### src/rtl/instruction_fetch_unit.sv
// ---------------------------------------------------------------------------
// instruction_fetch_unit
//
// IF stage of the RV32IM 5-stage pipeline. It owns the program counter and
// issues reads to the instruction memory. It applies branch/jump redirects
// from EX and load-use stalls from the hazard unit. It inserts NOP bubbles
// when a fetch is squashed, and it freezes the pipeline while the
// instruction memory is busy.
//
// Parameters:
//   RESET_PC   PC value loaded on reset
//   NOP_INSTR  bubble instruction (addi x0,x0,0)
//
// Ports:
//   CLK              pipeline clock, all state updates on posedge
//   RESET            synchronous, active-high reset
//   BRANCH_TAKEN     redirect request from EX (overrides STALL)
//   BRANCH_TARGET    redirect address, bits [1:0] forced to zero
//   STALL            hazard-unit hold of PC and fetch
//   IMEM_READ        instruction memory read request
//   IMEM_ADDRESS     read address, always the PC register
//   IMEM_READDATA    fetched instruction, valid when IMEM_BUSYWAIT=0
//   IMEM_BUSYWAIT    memory not ready; address held stable meanwhile
//   OUT_PC           PC of OUT_INSTRUCTION, to IF/ID
//   OUT_INSTRUCTION  instruction or NOP_INSTR, to IF/ID
//   BUSYWAIT         pipeline freeze, to all pipeline registers
//
// Optional feature (macro FETCH_STALL_CNT_EN):
//   STALL_COUNT      saturating count of cycles with BUSYWAIT or STALL high
// ---------------------------------------------------------------------------
module instruction_fetch_unit #(
    parameter logic [31:0] RESET_PC  = 32'h0000_0000,
    parameter logic [31:0] NOP_INSTR = 32'h0000_0013
) (
    input  logic        CLK,
    input  logic        RESET,
    input  logic        BRANCH_TAKEN,
    input  logic [31:0] BRANCH_TARGET,
    input  logic        STALL,
    output logic        IMEM_READ,
    output logic [31:0] IMEM_ADDRESS,
    input  logic [31:0] IMEM_READDATA,
    input  logic        IMEM_BUSYWAIT,
    output logic [31:0] OUT_PC,
    output logic [31:0] OUT_INSTRUCTION,
    output logic        BUSYWAIT
`ifdef FETCH_STALL_CNT_EN
    ,
    output logic [31:0] STALL_COUNT
`endif
);

    typedef enum logic [1:0] {
        IDLE          = 2'b00,
        FETCH         = 2'b01,
        REDIRECT_WAIT = 2'b10
    } state_t;

    state_t      state;
    state_t      state_next;
    logic [31:0] pc;
    logic [31:0] pc_next;
    logic [31:0] pending_target;
    logic [31:0] pending_next;
    logic [31:0] branch_addr;
    logic        unused_target_bits;

    // Targets are word aligned; the low two bits are discarded.
    assign branch_addr        = {BRANCH_TARGET[31:2], 2'b00};
    assign unused_target_bits = ^BRANCH_TARGET[1:0];

    assign IMEM_ADDRESS = pc;
    assign OUT_PC       = pc;

    always_ff @(posedge CLK) begin
        if (RESET) begin
            state          <= IDLE;
            pc             <= RESET_PC;
            pending_target <= 32'h0000_0000;
        end else begin
            state          <= state_next;
            pc             <= pc_next;
            pending_target <= pending_next;
        end
    end

    // A redirect that arrives while a read is busy cannot abort that read,
    // so it is parked in pending_target. The returned data is discarded and
    // the PC jumps once memory is ready. The newest redirect always wins.
    always_comb begin
        state_next      = state;
        pc_next         = pc;
        pending_next    = pending_target;
        IMEM_READ       = 1'b0;
        OUT_INSTRUCTION = NOP_INSTR;
        BUSYWAIT        = 1'b0;

        case (state)
            IDLE: begin
                state_next = FETCH;
            end

            FETCH: begin
                IMEM_READ       = 1'b1;
                BUSYWAIT        = IMEM_BUSYWAIT;
                OUT_INSTRUCTION = IMEM_READDATA;
                if (IMEM_BUSYWAIT) begin
                    if (BRANCH_TAKEN) begin
                        pending_next = branch_addr;
                        state_next   = REDIRECT_WAIT;
                    end
                end else if (BRANCH_TAKEN) begin
                    OUT_INSTRUCTION = NOP_INSTR;
                    pc_next         = branch_addr;
                end else if (!STALL) begin
                    pc_next = pc + 32'd4;
                end
            end

            REDIRECT_WAIT: begin
                IMEM_READ = 1'b1;
                BUSYWAIT  = IMEM_BUSYWAIT;
                if (BRANCH_TAKEN) begin
                    pending_next = branch_addr;
                end
                if (!IMEM_BUSYWAIT) begin
                    pc_next    = BRANCH_TAKEN ? branch_addr : pending_target;
                    state_next = FETCH;
                end
            end

            default: begin
                state_next = IDLE;
            end
        endcase
    end

`ifdef FETCH_STALL_CNT_EN
    // Each frozen or stalled cycle counts once; the counter sticks at all-ones.
    always_ff @(posedge CLK) begin
        if (RESET) begin
            STALL_COUNT <= 32'h0000_0000;
        end else if ((BUSYWAIT || STALL) && (STALL_COUNT != 32'hFFFF_FFFF)) begin
            STALL_COUNT <= STALL_COUNT + 32'd1;
        end
    end
`endif

endmodule

### config.mk
export PLATFORM = ihp-sg13g2
export DESIGN_NAME = instruction_fetch_unit
export DESIGN_NICKNAME = d
export VERILOG_FILES = /design/src/rtl/instruction_fetch_unit.sv
export SDC_FILE = /design/constraint.sdc
export NUM_CORES = 1
export LEC_CHECK = 0
export BUFFER_PORTS_ARGS = -buffer_cell sg13g2_buf_2
export CORE_MARGIN = 22
export CORE_UTILIZATION = 30
export DETAILED_ROUTE_END_ITERATION = 8
export SETUP_SLACK_MARGIN = 0.3
export SYNTH_ARGS = -nofsm -noshare
export SYNTH_HDL_FRONTEND = slang
export SYNTH_SLANG_ARGS = --single-unit
### constraint.sdc
create_clock -name CLK -period 1.3 [get_ports CLK]
set_input_delay 0.39 -clock CLK [delete_from_list [all_inputs] [get_ports CLK]]
set_output_delay 0.39 -clock CLK [all_outputs]
set_load 0.02 [all_outputs]
==> out/qor.csv <==
stage,metric,value,unit
run_status,status,finished with violations,
run_status,failing checks,"fanout limit, setup timing",
placed_design,DP Wirelength,17800,um
clocking,Skew-Pair Late Insertion Delay,0.30,ns
finish,register area,3290,um^2
logic_synthesis,Avg Inst Size Synth,13.8,um^2
timing,relative max-transition margin,88.3,%
route,Routed Metal3 length,11600,um
logic_synthesis,Ys Warns,1,
logic_synthesis,Syn Inst Count,555,
logic_synthesis,"Cell Area, Synth",7670,um^2
route,total length of routed wires,26900,um
logic_synthesis,cell taking the most area after synthesis,dfrbpq_1,
die,I/O pin cnt,167,
timing,Final Setup Violations,63,
logic_synthesis,Synth area leaders,"dfrbpq_1, nand2_1, a21oi_1",
global_route,global-route wire length before repair,37700,um
timing,Slew Limit Fails,0,
setup_path,crit path max fanout,4,
timing,"Hold Vio Cnt, Final",0,
timing,maximum clock frequency,625,MHz
clocking,Num CTS Buffers,17,
clocking,CTS tree,done,
timing,setup ws final,-0.301,ns
finish,nets,980,
route,Routed wire per std cell,29.1,um
setup_path,R2R cell count,13,
clocking,Clock Pin Slew Worst Setup and Hold Paths,0.03,ns
finish,final design area excluding fillers,14900,um^2
logic_synthesis,ys flop type,dfrbpq_1,
placed_design,gpl congestion,0.631,
run,Max Cap Viol,0,
power_and_ir_drop,static leakage,0.855,uW
die,starting density of the core,30.2,%
die,core box area,25400,um^2
placed_design,Setup WS pre-CTS,-0.274,ns
placed_design,Placement Cell Area,10400,um^2
die,Die Height,204,um
setup_path,Critical Path RT,0.91,ns
logic_synthesis,most frequent cell after synthesis,nand2_1,
route,Routed Antenna Nets,0,
die,Die Wd,204,um
route,Metal2 Wirelength,13800,um
route,DR pass1 iterations,5,
global_route,pin count of the biggest net entering global routing,17,
finish,multi-input logic area,4010,um^2
die,number of cell rows,42,
logic_synthesis,"Seq/Total Area, Yosys",42.1,%
finish,fraction of layout cells with a size suffix above 1,41.4,%
global_route,initial antenna violation count,0,
logic_synthesis,commonest cells in the netlist,"nand2_1, dfrbpq_1, buf_1",
clocking,H-tree levels,4,
clocking,Longest Clk Path Bufs,2,
route,Vias,5288,
finish,Filler Cells Inserted,1258,
logic_synthesis,#FFs+latches synth,66,
clocking,root buffer selected by CTS,buf_8,
timing,max-fanout violation count,1,
setup_path,crit path kind,reg2out,
timing,Worst Tran Pin Value,0.293,ns
hold_path,Worst Hold Class,reg2reg,
route,wire length on Metal4,1460,um
die,Well Taps,0,
global_route,vias in the first global route,5086,
clocking,CTS sink count,66,
timing,RSZ-0062 raised after global routing,yes,
power_and_ir_drop,Worst VDD drop,17.0,mV
finish,Ant. Diodes,0,
route,initial drt markers,342,
finish,Layout area overhead,94.7,%
route,DRC violations left,0,
timing,min Tclk post-route,1.60,ns
placed_design,port bufs,164,
power_and_ir_drop,Pwr per Cell Area,457,nW/um^2
setup_path,critical path endpoint category,primary output,
setup_path,CP Data Arrival Time,1.21,ns
finish,fin util,58.9,%
logic_synthesis,post-synth cell types,32,
hold_path,hold depth,1,
global_route,GRT overflow,0,
die,die area,41600,um^2
global_route,GRT Total Usage,8.11,%
route,vias per cell,5.73,
timing,fin crit share,123,%
clocking,CTS Hold Bufs,0,
setup_path,Worst Setup Start Kind,flip-flop,
logic_synthesis,area fraction of the dominant cell type after synthesis,42.1,%
timing,Layout Skew,0.0132,ns
[registers in the layout (all words and copies together), names as in the netlist]
register and count:
pending_target 32, state 2, IMEM_ADDRESS 32
[critical path, cell delays in order, from the launching register on]
cell and delay [ns]:
dfrbpq_1 0.17, nand2b_2 0.12, buf_1 0.09, nor2_2 0.07, buf_8 0.10, buf_1 0.07
buf_1 0.08, and2_2 0.12, buf_8 0.08
[area by class of cell]
| cell class | count | area share, % |
|---|---|---|
| Tie cell | 66 | 3.21 |
| Clock buffer | 17 | 5.02 |
| Sequential cell | 66 | 22.0 |
| Multi-Input combinational cell | 399 | 26.8 |
| Clock inverter | 14 | 0.510 |
| Timing Repair Buffer | 346 | 41.8 |
| Inverter | 15 | 0.547 |
[per-layer routing]
| layer | vias up | track usage (%) | part of all wire [%] |
|---|---|---|---|
| Metal5 | - | 0 | 0.10 |
| Metal4 | 8 | 0.0213 | 5.4 |
| Metal3 | 250 | 12.6 | 43 |
| Metal2 | 2397 | 20.7 | 51 |
| Metal1 | 2633 | - | - |
[worst paths after layout]
| kind | start | endpoint | slack, ns |
|---|---|---|---|
| worst max-delay path | state[1] | OUT_INSTRUCTION[31] | -0.30 |
| worst min-delay path | pending_target[1] | pending_target[1] | 0.27 |
| worst max register to register | state[1] | IMEM_ADDRESS[8] | -0.27 |
| worst min register to register | pending_target[1] | pending_target[1] | 0.27 |
[logic make-up after synthesis]
kind of cell,Yosys count,synth area share [%]
other,1,0.0946
multiplexers,4,0.946
AND/OR/NAND/NOR,258,29.9
AO/OA/AOI/OAI,137,18.2
buffers and inverters,89,8.73
flip-flops,66,42.1
[power by group]
group | switching (uW) | internal (uW) | total (uW)
clock | 791 | 1870 | 2660
sequential | 43.2 | 2860 | 2900
combinational | 515 | 749 | 1260
[cells in the final DEF (no fill, tap or decap), types with 7 or more instances in the layout]
| cell type | count |
|---|---|
| buf_8 | 109 |
| buf_1 | 93 |
| buf_2 | 91 |
| tiehi | 66 |
| buf_16 | 62 |
| nand2_1 | 56 |
| a21oi_1 | 49 |
| dfrbpq_2 | 33 |
| dfrbpq_1 | 33 |
| and2_2 | 29 |
| inv_1 | 29 |
| a22oi_1 | 26 |
| o21ai_1 | 26 |
| nor2_1 | 24 |
| nand2_2 | 23 |
| nand3_1 | 21 |
| nand4_1 | 18 |
| a21o_1 | 18 |
| and2_1 | 14 |
| nor3_1 | 12 |
| nand2b_1 | 11 |
| a21oi_2 | 10 |
| a221oi_1 | 8 |
| buf_4 | 8 |
| nor2_2 | 7 |
| or2_1 | 7 |
[through the flow]
step	setup TNS [ns]	hold slack, ns	cells	power [uW]
2_1_floorplan	0	0.255	620	3330
3_3_place_gp	-7.99	0.270	824	3620
3_5_place_dp	-17.96	0.271	825	3620
4_1_cts	-7.63	0.257	895	6700
5_1_grt	-18.32	0.258	923	7020
6_report	-14.50	0.273	923	6830
[timing repair]
item                                    CTS  global route
pin swaps                                36            25
setup buffers                            39            28
endpoints found under the setup margin  164           163
gates resized for setup                 240            37
No activity file was read; power rests on OpenSTA's default activity.
